`src/rtl/parity_check_ctrl_pkg.sv`:
```
`default_nettype none
// ============================================================================
//  Module      : parity_check_ctrl_pkg
//  Description : Shared types and default sizing for the parity-check
//                controller and its row store.
//  Revision    : 1.0 - initial release
// ============================================================================
package parity_check_ctrl_pkg;

  // Default geometry: 14-symbol codewords checked against 7 parity rows
  localparam int c_def_j       = 14;
  localparam int c_def_i       = 7;
  localparam int c_def_a       = 2;
  localparam int c_def_timeout = 256;

  // Controller sequencing states, explicitly 3 bits wide
  typedef enum logic [2:0] {
    ST_IDLE   = 3'd0,
    ST_LOAD_H = 3'd1,
    ST_SEND_X = 3'd2,
    ST_WAIT_F = 3'd3,
    ST_RESULT = 3'd4
  } state_t;

  // Bits needed to carry one symbol drawn from an alphabet of size a
  function automatic int sym_width(input int a);
    return $clog2(a) + 1;
  endfunction

  // Bits needed to index rows 0..rows-1 (one spare bit keeps I-1 representable)
  function automatic int idx_width(input int rows);
    return $clog2(rows) + 1;
  endfunction

  localparam int c_def_awidth  = sym_width(c_def_a);
  localparam int c_def_i_width = idx_width(c_def_i);

endpackage
`default_nettype wire

```
`src/rtl/parity_check_ctrl_row_store.sv`:
```
`default_nettype none
// ============================================================================
//  Module      : parity_row_store
//  Description : I x J parity-check matrix register file. Synchronous write,
//                combinational read; addresses at or beyond I are ignored on
//                write and read back as zero.
//  Revision    : 1.0 - initial release
// ============================================================================
module parity_row_store
  import parity_check_ctrl_pkg::*;
#(
  parameter int J       = c_def_j,
  parameter int I       = c_def_i,
  parameter int I_WIDTH = idx_width(I)
) (
  input  logic               clk,
  input  logic               rst_n,
  input  logic               wr_en,
  input  logic [I_WIDTH-1:0] wr_addr,
  input  logic [J-1:0]       wr_data,
  input  logic [I_WIDTH-1:0] rd_addr,
  output logic [J-1:0]       rd_data
);

  logic [J-1:0] r_rows [I];

  // One register per row; a row only loads when the address matches it exactly,
  // which also discards out-of-range addresses without a separate bound check
  for (genvar g = 0; g < I; g++) begin : g_row
    always_ff @(posedge clk or negedge rst_n) begin
      if (!rst_n) begin
        r_rows[g] <= '0;
      end else if (wr_en && (wr_addr == I_WIDTH'(g))) begin
        r_rows[g] <= wr_data;
      end
    end
  end

  // Combinational read mux keyed by exact address match
  always_comb begin
    rd_data = '0;
    for (int r = 0; r < I; r++) begin
      if (rd_addr == I_WIDTH'(r)) begin
        rd_data = r_rows[r];
      end
    end
  end

endmodule
`default_nettype wire

```
`src/rtl/parity_check_ctrl.sv`:
```
`default_nettype none
// ============================================================================
//  Module      : parity_check_ctrl
//  Description : Walks a captured codeword through an external parity checker
//                one matrix row at a time, collecting per-row failures into a
//                syndrome and presenting it with a ready/valid handshake.
//  Revision    : 1.0 - initial release
// ============================================================================
module parity_check_ctrl
  import parity_check_ctrl_pkg::*;
#(
  parameter  int J       = c_def_j,
  parameter  int I       = c_def_i,
  parameter  int A       = c_def_a,
  parameter  int TIMEOUT = c_def_timeout,
  localparam int AWIDTH  = sym_width(A),
  localparam int I_WIDTH = idx_width(I)
) (
  input  logic                clk,
  input  logic                rst_n,
  input  logic                h_wr_en,
  input  logic [I_WIDTH-1:0]  h_wr_addr,
  input  logic [J-1:0]        h_wr_data,
  input  logic [J*AWIDTH-1:0] x_in,
  input  logic                x_in_valid,
  output logic                x_in_ready,
  output logic [J-1:0]        H,
  output logic                H_tvalid,
  output logic [J*AWIDTH-1:0] x,
  output logic                x_tvalid,
  input  logic                F_value,
  input  logic                F_value_tvalid,
  output logic [I-1:0]        syndrome,
  output logic                codeword_ok,
  output logic                result_valid,
  input  logic                result_ready,
  output logic                timeout_err
);

  localparam int                  c_wait_w    = $clog2(TIMEOUT) + 1;
  localparam logic [I_WIDTH-1:0]  c_last_row  = I_WIDTH'(I - 1);
  localparam logic [c_wait_w-1:0] c_wait_last = c_wait_w'(TIMEOUT - 1);

  state_t                r_state;
  state_t                w_next_state;
  logic [I_WIDTH-1:0]    r_row;
  logic [c_wait_w-1:0]   r_wait;
  logic [J*AWIDTH-1:0]   r_x;
  logic [I-1:0]          r_syndrome;
  logic                  r_timeout_err;

  logic [J-1:0]          w_row_data;
  logic [I-1:0]          w_row_mask;
  logic                  w_accept;
  logic                  w_expired;
  logic                  w_row_done;
  logic                  w_fail_bit;

  // Matrix writes are only honoured while idle so a running check sees a frozen matrix
  parity_row_store #(
    .J       (J),
    .I       (I),
    .I_WIDTH (I_WIDTH)
  ) u_row_store (
    .clk     (clk),
    .rst_n   (rst_n),
    .wr_en   (h_wr_en && (r_state == ST_IDLE)),
    .wr_addr (h_wr_addr),
    .wr_data (h_wr_data),
    .rd_addr (r_row),
    .rd_data (w_row_data)
  );

  assign w_accept   = (r_state == ST_IDLE) && x_in_valid;
  assign w_expired  = (r_state == ST_WAIT_F) && !F_value_tvalid && (r_wait == c_wait_last);
  assign w_row_done = (r_state == ST_WAIT_F) && (F_value_tvalid || (r_wait == c_wait_last));
  // A missing result is recorded as a failed row
  assign w_fail_bit = F_value_tvalid ? ~F_value : 1'b1;
  assign w_row_mask = I'(1) << r_row;

  // State register
  always_ff @(posedge clk or negedge rst_n) begin
    if (!rst_n) begin
      r_state <= ST_IDLE;
    end else begin
      r_state <= w_next_state;
    end
  end

  // Next-state logic: one LOAD_H/SEND_X/WAIT_F pass per matrix row
  always_comb begin
    w_next_state = r_state;
    case (r_state)
      ST_IDLE:   if (x_in_valid) w_next_state = ST_LOAD_H;
      ST_LOAD_H: w_next_state = ST_SEND_X;
      ST_SEND_X: w_next_state = ST_WAIT_F;
      ST_WAIT_F: if (w_row_done) w_next_state = (r_row == c_last_row) ? ST_RESULT : ST_LOAD_H;
      ST_RESULT: if (result_ready) w_next_state = ST_IDLE;
      default:   w_next_state = ST_IDLE;
    endcase
  end

  // Datapath: codeword capture, row walk, wait counter, syndrome and sticky timeout
  always_ff @(posedge clk or negedge rst_n) begin
    if (!rst_n) begin
      r_x           <= '0;
      r_row         <= '0;
      r_wait        <= '0;
      r_syndrome    <= '0;
      r_timeout_err <= 1'b0;
    end else begin
      if (w_accept) begin
        r_x        <= x_in;
        r_syndrome <= '0;
        r_row      <= '0;
      end
      if (r_state == ST_SEND_X) begin
        r_wait <= '0;
      end
      if (r_state == ST_WAIT_F) begin
        if (w_row_done) begin
          r_syndrome <= (r_syndrome & ~w_row_mask) | (w_fail_bit ? w_row_mask : '0);
          if (r_row != c_last_row) begin
            r_row <= r_row + I_WIDTH'(1);
          end
        end else begin
          r_wait <= r_wait + c_wait_w'(1);
        end
      end
      if (w_expired) begin
        r_timeout_err <= 1'b1;
      end
    end
  end

  // Output decode: strobes and buses are zero unless the current state owns them
  always_comb begin
    x_in_ready   = 1'b0;
    H            = '0;
    H_tvalid     = 1'b0;
    x            = '0;
    x_tvalid     = 1'b0;
    result_valid = 1'b0;
    case (r_state)
      ST_IDLE:   x_in_ready = 1'b1;
      ST_LOAD_H: begin
        H        = w_row_data;
        H_tvalid = 1'b1;
      end
      ST_SEND_X: begin
        x        = r_x;
        x_tvalid = 1'b1;
      end
      ST_RESULT: result_valid = 1'b1;
      default:   x_in_ready = 1'b0;
    endcase
  end

  assign syndrome    = r_syndrome;
  assign codeword_ok = (r_syndrome == '0);
  assign timeout_err = r_timeout_err;

endmodule
`default_nettype wire

```
`config.mk`:
```
export PLATFORM = ihp-sg13g2
export DESIGN_NAME = parity_check_ctrl
export DESIGN_NICKNAME = d
export VERILOG_FILES = /design/src/rtl/parity_check_ctrl_pkg.sv /design/src/rtl/parity_check_ctrl_row_store.sv /design/src/rtl/parity_check_ctrl.sv
export SDC_FILE = /design/constraint.sdc
export NUM_CORES = 1
export LEC_CHECK = 0
export BUFFER_PORTS_ARGS = -buffer_cell sg13g2_buf_1
export CAP_MARGIN = 30
export CORE_UTILIZATION = 55
export DETAILED_ROUTE_END_ITERATION = 8
export GPL_TIMING_DRIVEN = 0
export PLACE_DENSITY = 0.79
export SYNTH_ARGS = -nofsm -noshare
export SYNTH_HDL_FRONTEND = slang
export SYNTH_HIERARCHICAL = 1
export SYNTH_SLANG_ARGS = --single-unit
export TNS_END_PERCENT = 100
```
`constraint.sdc`:
```
create_clock -name clk -period 1.8 [get_ports clk]
set_input_delay 0.18 -clock clk [delete_from_list [all_inputs] [get_ports clk]]
set_output_delay 0.18 -clock clk [all_outputs]
set_load 0.02 [all_outputs]
```
==> results of run 1 <==
logic make-up after synthesis:
kind of cell,Yosys count,synth area share
flops,150,0.547
xor+xnor,5,0.00541
mux,150,0.203
simple gates,198,0.141
compound gates,71,0.0547
buf+inv,69,0.0481
cells in the final DEF (no fill, tap or decap), drive strengths merged:
cell type	synthesis	layout
a21o	5	5
a21oi	7	7
a221oi	2	2
a22oi	31	31
and2	51	51
and3	4	4
buf	55	265
dfrbpq	150	150
dlygate4sd3	0	28
inv	14	24
mux2	150	150
nand2	13	13
nand2b	21	21
nand3	31	31
nand3b	4	4
nand4	5	5
nor2	22	22
nor2b	12	12
nor3	15	15
nor4	8	8
o21ai	26	26
or2	7	7
or3	2	2
or4	3	3
xnor2	4	4
xor2	1	1
state kept, by name, indices dropped and copies added (netlist names):
signal	count
r_state	3
u_row_store/r_rows	98
syndrome	7
r_row	4
timeout_err	1
r_wait	9
r_x	28
path summary, 6_finish.rpt:
check / from / end / slack, ns
max: r_row[0] / H[6] / 0.09
min: x_in[24] / r_x[24] / 0.03
max reg2reg: r_state[1] / u_row_store/r_rows[59] / 0.10
min reg2reg: timeout_err / timeout_err / 0.30
max in group asynchronous: rst_n / r_wait[7] / 0.76
min in group asynchronous: rst_n / u_row_store/r_rows[94] / 0.29
stage by stage:
stage	setup WS, ns	utilization	setup TNS [ns]	power [W]	hold WS [ns]
finish	0.0876	0.725	0	0.0138	0.0277
global route	-0.00278	0.725	-0.00456	0.0142	0.0111
CTS	-0.00193	0.714	-0.00193	0.0136	0.000661
detailed placement	-0.211	0.616	-3.57	0.00934	0.300
global placement	-1.96	0.599	-289.65	0.00912	0.292
floorplan	0.340	-	0	0.00832	0.274
what timing repair did:
action	CTS	global route
setup buffers	10	9
hold buffers	22	6
setup endpoints to repair	59	66
endpoints found under the hold margin	22	6
pin swaps	7	7
resized for setup	66	20
cloned	0	0
power by group through the flow:
stage	combinational (W)	sequential (W)	clock, W
finish	0.00351	0.00644	0.00383
global route	0.00373	0.00651	0.00400
CTS	0.00332	0.00642	0.00382
detailed placement	0.00289	0.00644	0
global placement	0.00266	0.00645	0
floorplan	0.00197	0.00635	0
layer usage:
| layer | wire length [um] | share of wire | global-route usage | vias up |
|---|---|---|---|---|
| Metal1 | - | - | - | 2871 |
| Metal2 | 16500 | 0.53 | 0.293 | 2947 |
| Metal3 | 13000 | 0.42 | 0.167 | 270 |
| Metal4 | 1560 | 0.050 | 0.00183 | 4 |
| Metal5 | 26 | 0.00083 | 0 | - |
area by class of cell:
class / count / area share
Sequential cell: 150 / 0.431
Multi-Input combinational cell: 424 / 0.322
Timing Repair Buffer: 193 / 0.116
Clock buffer: 49 / 0.0882
Buffer: 51 / 0.0346
Inverter: 14 / 0.00457
Clock inverter: 10 / 0.00319
==> summary.txt, run 1 <==
Clock network
  – Number of sinks on the clock net: 150
  – Number of CTS-inserted buffers: 49
  – Clock buffer depth: 3
  – TritonCTS clock tree: done
  – Root cell of the clock tree: buf_8
  – Clock latency on the worst-skew pair: 0.37 ns
  – Htree depth: 5
  – Clock edge transition at the registers on the reported setup and hold paths: 0.03 ns

STA
  – Max-slew violation count: 0
  – Final setup violation count: 0
  – Transition time at the pin with the least slew margin: 0.371 ns
  – Max-fanout violation count: 1
  – Max-Slew Margin vs Limit: 0.852
  – Final clock period utilization by the worst path: 0.951
  – Layout Skew: 0.00520 ns
  – Clock period minus worst slack: 1.71 ns
  – Highest Clock Rate: 584 MHz
  – Number of hold-slack violations in the final timing report: 0

Synthesis
  – Fraction of post-synthesis cell area in the top cell type by area: 0.547
  – Cells after synthesis: 643
  – Mapped cell area: 13400 um2
  – Cell taking the most area after synthesis: dfrbpq_1
  – Count of yosys warnings during synthesis: 4
  – Top cells by instance count after synthesis: dfrbpq_1 (150), mux2_1 (146), and2_1 (51)
  – Proportion of synthesized chip area in sequential cells: 0.547
  – Mean area per synthesized cell: 20.9 um2
  – Cell types occupying the most area after synthesis: dfrbpq_1 (55%), mux2_1 (20%), and2_1 (3.4%)
  – Number of register bits inferred by synthesis: 150
  – Number of distinct library cell variants in the gate-level netlist after synthesis: 36
  – Dominant register cell in the synthesized netlist: dfrbpq_1
  – Net count after synthesis: 696
  – Most common cell in the synthesized netlist: dfrbpq_1

Worst setup path
  – Number of gates on the worst path with buffers counted: 10
  – Buffers and inverters on the worst path: 5
  – Critical path endpoint category: output port
  – Critical Path Fanout Max: 8
  – Arrival @ worst endpoint: 1.53 ns
  – Cell type group with the largest total delay on the critical path: buffers and inverters
  – Setup crit start kind: register
  – Startpoint-to-endpoint class of the critical path: register to output port
  – Crit-path max cell delay: 0.19 ns
  – Data required time at the worst endpoint: 1.62 ns
  – Cell repeated most along the worst path: buf_8
  – Cell type of the slowest stage on the worst timing path: dfrbpq_2
  – Count of cells along the worst register-to-register path: 8
  – Critical path cell sequence: buf_8, buf_16, nor2b_1, buf_2, buf_4, nand3b_1, a21o_1, nand4_1, and2_2, buf_8

Power and ir drop
  – Share of total power in the clock network: 0.278
  – Static Leakage: 572 nW
  – Seq pwr share: 0.467
  – Largest vdd supply drop: 12.2 mV
  – Switching power share of the total: 0.243
  – Internal power: 0.0104 W
  – PwrDens: 808 nW/um2
  – Switching power of the nets: 0.00335 W
  – Relative contribution of combinational cells to total power: 0.255

Finish
  – Sequential cell area: 7350 um2
  – Area growth syn-to-layout: 27.1%
  – Total number of nets in the final design: 936
  – FILL cells: 898
  – Layout cell share with drive strength beyond 1: 0.169
  – Multi-input logic area: 5500 um2
  – Count of inserted antenna diode cells: 0
  – Layout Cell Area excl Fill: 17100 um2
  – Final cell count without fillers: 891

Floorplanning
  – Tap cell count: 0
  – Floorplan Core Area: 23500 um2
  – Overall die area: 36600 um2
  – Horizontal die dimension: 191 um
  – Effective utilization at floorplan: 0.571
  – I/O Pins: 108
  – Cell Rows: 40
  – Chip Height: 191 um

Detailed routing
  – Via count: 6092
  – Detailed Route Iter0 Violations: 434
  – Final routed DRC violation total: 0
  – Routed length per instance: 35.0 um
  – Via/cell ratio: 6.84
  – Number of nets with antenna violations after routing: 0
  – Final routed wirelength across all metal layers: 31100 um
  – Number of iterations in the first detailed-routing pass: 5

Status
  – Status: complete, but fails checks
  – Failing checks: max-fanout violations

Place
  – Placer Congestion: 0.544
  – # port buffers: 92
  – Instance count after placement with tap cells included: 789
  – Total half-perimeter wirelength after legalization and detailed placement: 21300 um
  – Placed cell area: 14500 um2

Hold path
  – Hold WC Path Type: input port to register
  – Hold Path Depth: 2

Global routing
  – Remaining Overflow, GRT: 0
  – Largest net degree at the start of global routing: 17
  – Via count of the first global-routing pass: 6152
  – First-pass GRT wire length: 45900 um
  – Global-route total usage across every layer: 0.112
  – Antenna violations before repair: 0

Run
  – Max-cap violation count: 0
(Power assumes the default switching activity.)
==> inputs of run 2 (changes only) <==
--- a/config.mk
+++ b/config.mk
@@ -7,6 +7,7 @@
 export LEC_CHECK = 0
 export BUFFER_PORTS_ARGS = -buffer_cell sg13g2_buf_1
 export CAP_MARGIN = 30
+export CORE_MARGIN = 25
 export CORE_UTILIZATION = 55
 export DETAILED_ROUTE_END_ITERATION = 8
 export GPL_TIMING_DRIVEN = 0
==> run 2 against run 1 <==
Critical endpoint is now H[9]; largest cell class unchanged; the run still ends with max-fanout violations unresolved; hold slack worse by 0.014 ns; critical path depth increased by 1; utilization shrank 0.34 points; critical path type unchanged.
==> summary.txt, run 2 (synthesis results as in run 1) <==
Status
  – Status: complete, but fails checks
  – Failing checks: max-fanout violations

Finish
  – Most frequent cells in the layout: mux2_1 (146), dfrbpq_1 (146), buf_1 (145), buf_8 (53), and2_1 (46)
  – Area growth syn-to-layout: 26.5%
  – Final Core Density: 0.722
  – Total number of nets in the final design: 927
  – FILL cells: 907
  – Sequential cell area: 7360 um2
  – Count of inserted antenna diode cells: 0
  – Multi-input logic area: 5500 um2
  – Most flops, register: u_row_store/r_rows
  – Registers with the most flip-flops: u_row_store/r_rows (98), r_x (28), r_wait (9)
  – Final cell count without fillers: 882
  – Layout cell share with drive strength beyond 1: 0.180
  – Max FFs per register: 98

Detailed routing
  – Number of nets with antenna violations after routing: 0
  – Routed length per instance: 36.8 um
  – Amount of wire on Metal4 after detailed routing: 1690 um
  – Via/cell ratio: 6.90
  – Final routed wirelength across all metal layers: 32500 um
  – Uppermost signal routing layer after detailed routing: Metal4
  – Routed length on Metal2: 17000 um
  – Detailed Route Iter0 Violations: 430
  – Number of iterations in the first detailed-routing pass: 4
  – Final routed DRC violation total: 0
  – Routed length on Metal3: 13800 um
  – Via count: 6090

STA
  – Max-Slew Margin vs Limit: 0.845
  – Number of hold-slack violations in the final timing report: 0
  – Max-slew violation count: 0
  – Layout Skew: 0.0133 ns
  – Clock period minus worst slack: 1.78 ns
  – Final clock period utilization by the worst path: 0.989
  – WHS: 0.0140 ns
  – Final setup violation count: 0
  – Setup Total Neg Slack: 0 ns
  – Highest Clock Rate: 562 MHz
  – Transition time at the pin with the least slew margin: 0.388 ns
  – Max-fanout violation count: 1

Clock network
  – Clock edge transition at the registers on the reported setup and hold paths: 0.03 ns
  – Htree depth: 5
  – Clock buffer depth: 3
  – Number of sinks on the clock net: 150
  – Root cell of the clock tree: buf_8
  – TritonCTS clock tree: done
  – Clock latency on the worst-skew pair: 0.37 ns
  – Number of CTS-inserted buffers: 49

Power and ir drop
  – Pwr Total: 0.0138 W
  – Static Leakage: 575 nW
  – PwrDens: 815 nW/um2
  – Largest vdd supply drop: 10.3 mV

Global routing
  – Antenna violations before repair: 0
  – Remaining Overflow, GRT: 0
  – Via count of the first global-routing pass: 6134
  – First-pass GRT wire length: 47500 um
  – Global-route total usage across every layer: 0.0999
  – Largest net degree at the start of global routing: 17

Run
  – Max-cap violation count: 0

Floorplanning
  – Floorplan Core Area: 23500 um2
  – Chip Height: 206 um
  – Effective utilization at floorplan: 0.571
  – I/O Pins: 108
  – Cell Rows: 40
  – Horizontal die dimension: 206 um
  – Overall die area: 42500 um2
  – Tap cell count: 0

Worst setup path
  – Arrival @ worst endpoint: 1.60 ns
  – Data required time at the worst endpoint: 1.62 ns
  – Critical Path Fanout Max: 8
  – Critical path endpoint category: output port
  – Setup crit start kind: register
  – Startpoint-to-endpoint class of the critical path: register to output port

Place
  – Instance count after placement with tap cells included: 789
  – Total half-perimeter wirelength after legalization and detailed placement: 22500 um
  – # port buffers: 92
  – Placer Congestion: 0.561

Hold path
  – Hold WC Path Type: input port to register
==> run 2: what timing repair did <==
action                                 in CTS  in global routing
setup endpoints to repair                  59                 53
hold buffers                               17                  4
gates resized for setup                    64                 33
pin swaps                                   5                 10
setup buffers                               7                  7
endpoints found under the hold margin      17                  4
==> run 2: metal layers <==
| metal | vias up | global-route usage |
|---|---|---|
| Metal1 | 2854 | - |
| Metal2 | 2987 | 0.258 |
| Metal3 | 249 | 0.150 |
| Metal4 | 0 | 0.00343 |
| Metal5 | - | 0 |
==> run 2: area by class of cell <==
class                           count  share of cell area
Buffer                             54              0.0366
Clock buffer                       49              0.0886
Sequential cell                   150               0.433
Inverter                           14             0.00460
Multi-Input combinational cell    424               0.324
Clock inverter                     10             0.00321
Timing Repair Buffer              181               0.110
==> run 2: report_power, final <==
part           internal [W]  total (W)  switching (W)
Clock               0.00265    0.00384        0.00119
Combinational       0.00178    0.00355        0.00177
Sequential          0.00601    0.00644       0.000426
Total                0.0104     0.0138        0.00338
==> run 2: metrics by stage <==
step / setup slack [ns] / area [um2]
after global placement: -1.99 / 14100
after detailed placement: -0.167 / 14500
after CTS: -0.0458 / 16700
final: 0.0198 / 17000
after floorplan: 0.340 / 13400
after global routing: -0.0302 / 17000
==> run 2: worst max-delay path, stage by stage (launching register included) <==
cell and delay (ns):
dfrbpq_2 0.19, buf_8 0.09, buf_8 0.08, buf_16 0.08, buf_4 0.09, buf_16 0.08, and2_2 0.09, a22oi_1 0.09
nand2b_1 0.12, nand3_1 0.13, and2_1 0.12, buf_8 0.08
==> run 2: worst paths after layout <==
path,from,end,slack [ns],cells past startpoint
max,r_row[0],H[9],0.02,11
min,x_in[0],r_x[0],0.01,2
max reg2reg,r_state[0],u_row_store/r_rows[23],0.10,7
min reg2reg,syndrome[4],syndrome[4],0.30,2
max in group asynchronous,rst_n,u_row_store/r_rows[14],0.79,5
min in group asynchronous,rst_n,u_row_store/r_rows[94],0.27,2
==> inputs of run 3 (changes only) <==
--- a/config.mk
+++ b/config.mk
@@ -9,9 +9,11 @@
 export CAP_MARGIN = 30
 export CORE_MARGIN = 25
 export CORE_UTILIZATION = 55
+export CTS_BUF_LIST = sg13g2_buf_16
 export DETAILED_ROUTE_END_ITERATION = 8
 export GPL_TIMING_DRIVEN = 0
-export PLACE_DENSITY = 0.79
+export HOLD_SLACK_MARGIN = 0.05
+export PLACE_DENSITY_LB_ADDON = 0.25
 export SYNTH_ARGS = -nofsm -noshare
 export SYNTH_HDL_FRONTEND = slang
 export SYNTH_HIERARCHICAL = 1
==> run 3 against run 2 <==
The run still ends with max-fanout violations unresolved; clock skew up 0.0032 ns; cell count down 1.2%; total power is 10% higher; final area increased by 2.4%; clock power up 39%; wire length is 4.1% lower; via count fell by 2.9%; count of clock-buffer cells in the layout did not move; critical path type unchanged; highest routed layer is now Metal5.
==> summary.txt, run 3 (synthesis results as in run 1) <==
Status
  – Status: complete, but fails checks
  – Failing checks: max-fanout violations

Finish
  – Layout Cell Area excl Fill: 17400 um2
  – Total number of nets in the final design: 916
  – Most common cell after layout, fill and taps aside: buf_1
  – Most flops, register: u_row_store/r_rows
  – Most frequent cells in the layout: buf_1 (155), dfrbpq_1 (147), mux2_1 (146), buf_16 (50), and2_1 (48)
  – Sequential cell area: 7350 um2
  – Final cell count without fillers: 871
  – Area growth syn-to-layout: 29.5%
  – Layout cell share with drive strength beyond 1: 0.175
  – Registers with the most flip-flops: u_row_store/r_rows (98), r_x (28), r_wait (9)
  – Multi-input logic area: 5490 um2
  – Count of inserted antenna diode cells: 0
  – FILL cells: 872
  – Max FFs per register: 98

STA
  – Unrepaired setup endpoints after global routing: true
  – Highest Clock Rate: 585 MHz
  – Layout Skew: 0.0165 ns
  – Max-Slew Margin vs Limit: 0.855
  – Max-slew violation count: 0
  – Final clock period utilization by the worst path: 0.949
  – Number of hold-slack violations in the final timing report: 0
  – Clock period minus worst slack: 1.71 ns
  – Final setup violation count: 0
  – WHS: 0.0898 ns
  – Max-fanout violation count: 1
  – Transition time at the pin with the least slew margin: 0.364 ns

Floorplanning
  – Horizontal die dimension: 206 um
  – Floorplan Core Area: 23500 um2
  – Effective utilization at floorplan: 0.571
  – Cell Rows: 40
  – Chip Height: 206 um
  – Overall die area: 42500 um2
  – I/O Pins: 108
  – Tap cell count: 0

Place
  – Placed cell area: 14500 um2
  – Placer Congestion: 0.555
  – Instance count after placement with tap cells included: 789
  – Total half-perimeter wirelength after legalization and detailed placement: 22100 um
  – # port buffers: 92

Clock network
  – Number of CTS-inserted buffers: 49
  – TritonCTS clock tree: done
  – Root cell of the clock tree: buf_16
  – Clock buffer depth: 3
  – Clock latency on the worst-skew pair: 0.29 ns
  – Htree depth: 5
  – Number of sinks on the clock net: 150
  – Clock edge transition at the registers on the reported setup and hold paths: 0.02 ns

Power and ir drop
  – PwrDens: 878 nW/um2
  – Largest vdd supply drop: 19.5 mV
  – Static Leakage: 563 nW

Detailed routing
  – Detailed Route Iter0 Violations: 358
  – Via/cell ratio: 6.79
  – Number of iterations in the first detailed-routing pass: 5
  – Final routed DRC violation total: 0
  – Routed length per instance: 35.7 um
  – Final routed wirelength across all metal layers: 31100 um
  – Number of nets with antenna violations after routing: 0
  – Via count: 5914

Global routing
  – Antenna violations before repair: 0
  – Remaining Overflow, GRT: 0
  – Via count of the first global-routing pass: 6002
  – Global-route total usage across every layer: 0.0953
  – First-pass GRT wire length: 45300 um
  – Largest net degree at the start of global routing: 17

Worst setup path
  – Critical Path Fanout Max: 8
  – Setup crit start kind: register
  – Arrival @ worst endpoint: 1.53 ns
  – Data required time at the worst endpoint: 1.62 ns
  – Critical path endpoint category: output port
  – Register-to-register setup slack: 0.13 ns
  – Startpoint-to-endpoint class of the critical path: register to output port

Hold path
  – Hold WC Path Type: input port to register

Run
  – Max-cap violation count: 0
## run 3: changes by cell type in the layout (fill, tap and decap cells not counted), sizes merged
cell / before / now
buf: 263 / 270
dlygate4sd3: 21 / 3
## run 3: report_power, final
| part | switching (W) | total [W] | internal [W] |
|---|---|---|---|
| clock | 0.00139 | 0.00534 | 0.00395 |
| sequential | 0.000414 | 0.00643 | 0.00602 |
| combinational | 0.00174 | 0.00349 | 0.00174 |
| total | 0.00354 | 0.0153 | 0.0117 |
## run 3: layout make-up
class,count,area share
buffer,55,0.0366
clock buffer,49,0.128
clock inverter,10,0.00313
inverter,14,0.00439
multi-input combinational,424,0.316
sequential,150,0.423
timing repair buffer,169,0.0890
## run 3: worst max-delay path: stages (launching register included)
cell and delay [ns]:
dfrbpq_2 0.18, buf_4 0.08, buf_16 0.08, nor2b_2 0.08
buf_2 0.09, buf_8 0.09, and2_1 0.08, buf_8 0.09
a221oi_1 0.18, o21ai_1 0.08, and2_2 0.12, buf_8 0.08
## run 3: path summary, 6_finish.rpt
path | depth (start not counted) | endpoint | from
min in group asynchronous | 2 | syndrome[6] | rst_n
max in group asynchronous | 4 | u_row_store/r_rows[10] | rst_n
hold reg to reg | 1 | timeout_err | timeout_err
setup / recovery | 11 | H[2] | r_row[2]
hold / removal | 2 | r_x[5] | x_in[5]
setup reg to reg | 7 | u_row_store/r_rows[93] | r_state[1]
## run 3: what timing repair did
action                                  4_1_cts  5_1_grt
endpoints found under the setup margin       47       49
pin swaps                                     2       10
resized for setup                            56       28
setup buffers                                 3       17
endpoints found under the hold margin         0        3
hold buffers                                  0        3
## run 3: metrics by stage
stage / util / setup slack [ns] / power (W) / TNS, ns
global placement: 0.599 / -2.03 / 0.00915 / -295.44
detailed placement: 0.616 / -0.206 / 0.00935 / -4.31
CTS: 0.725 / -0.0102 / 0.0150 / -0.0102
global route: 0.739 / -0.0145 / 0.0157 / -0.0415
finish: 0.739 / 0.0917 / 0.0153 / 0
floorplan: - / 0.340 / 0.00832 / 0
## run 3: routing by layer
layer   global-route usage  wire, um  share of wire
Metal5                   0        32         0.0010
Metal3               0.151     13400           0.43
Metal4             0.00208      1530          0.049
Metal2               0.237     16200           0.52
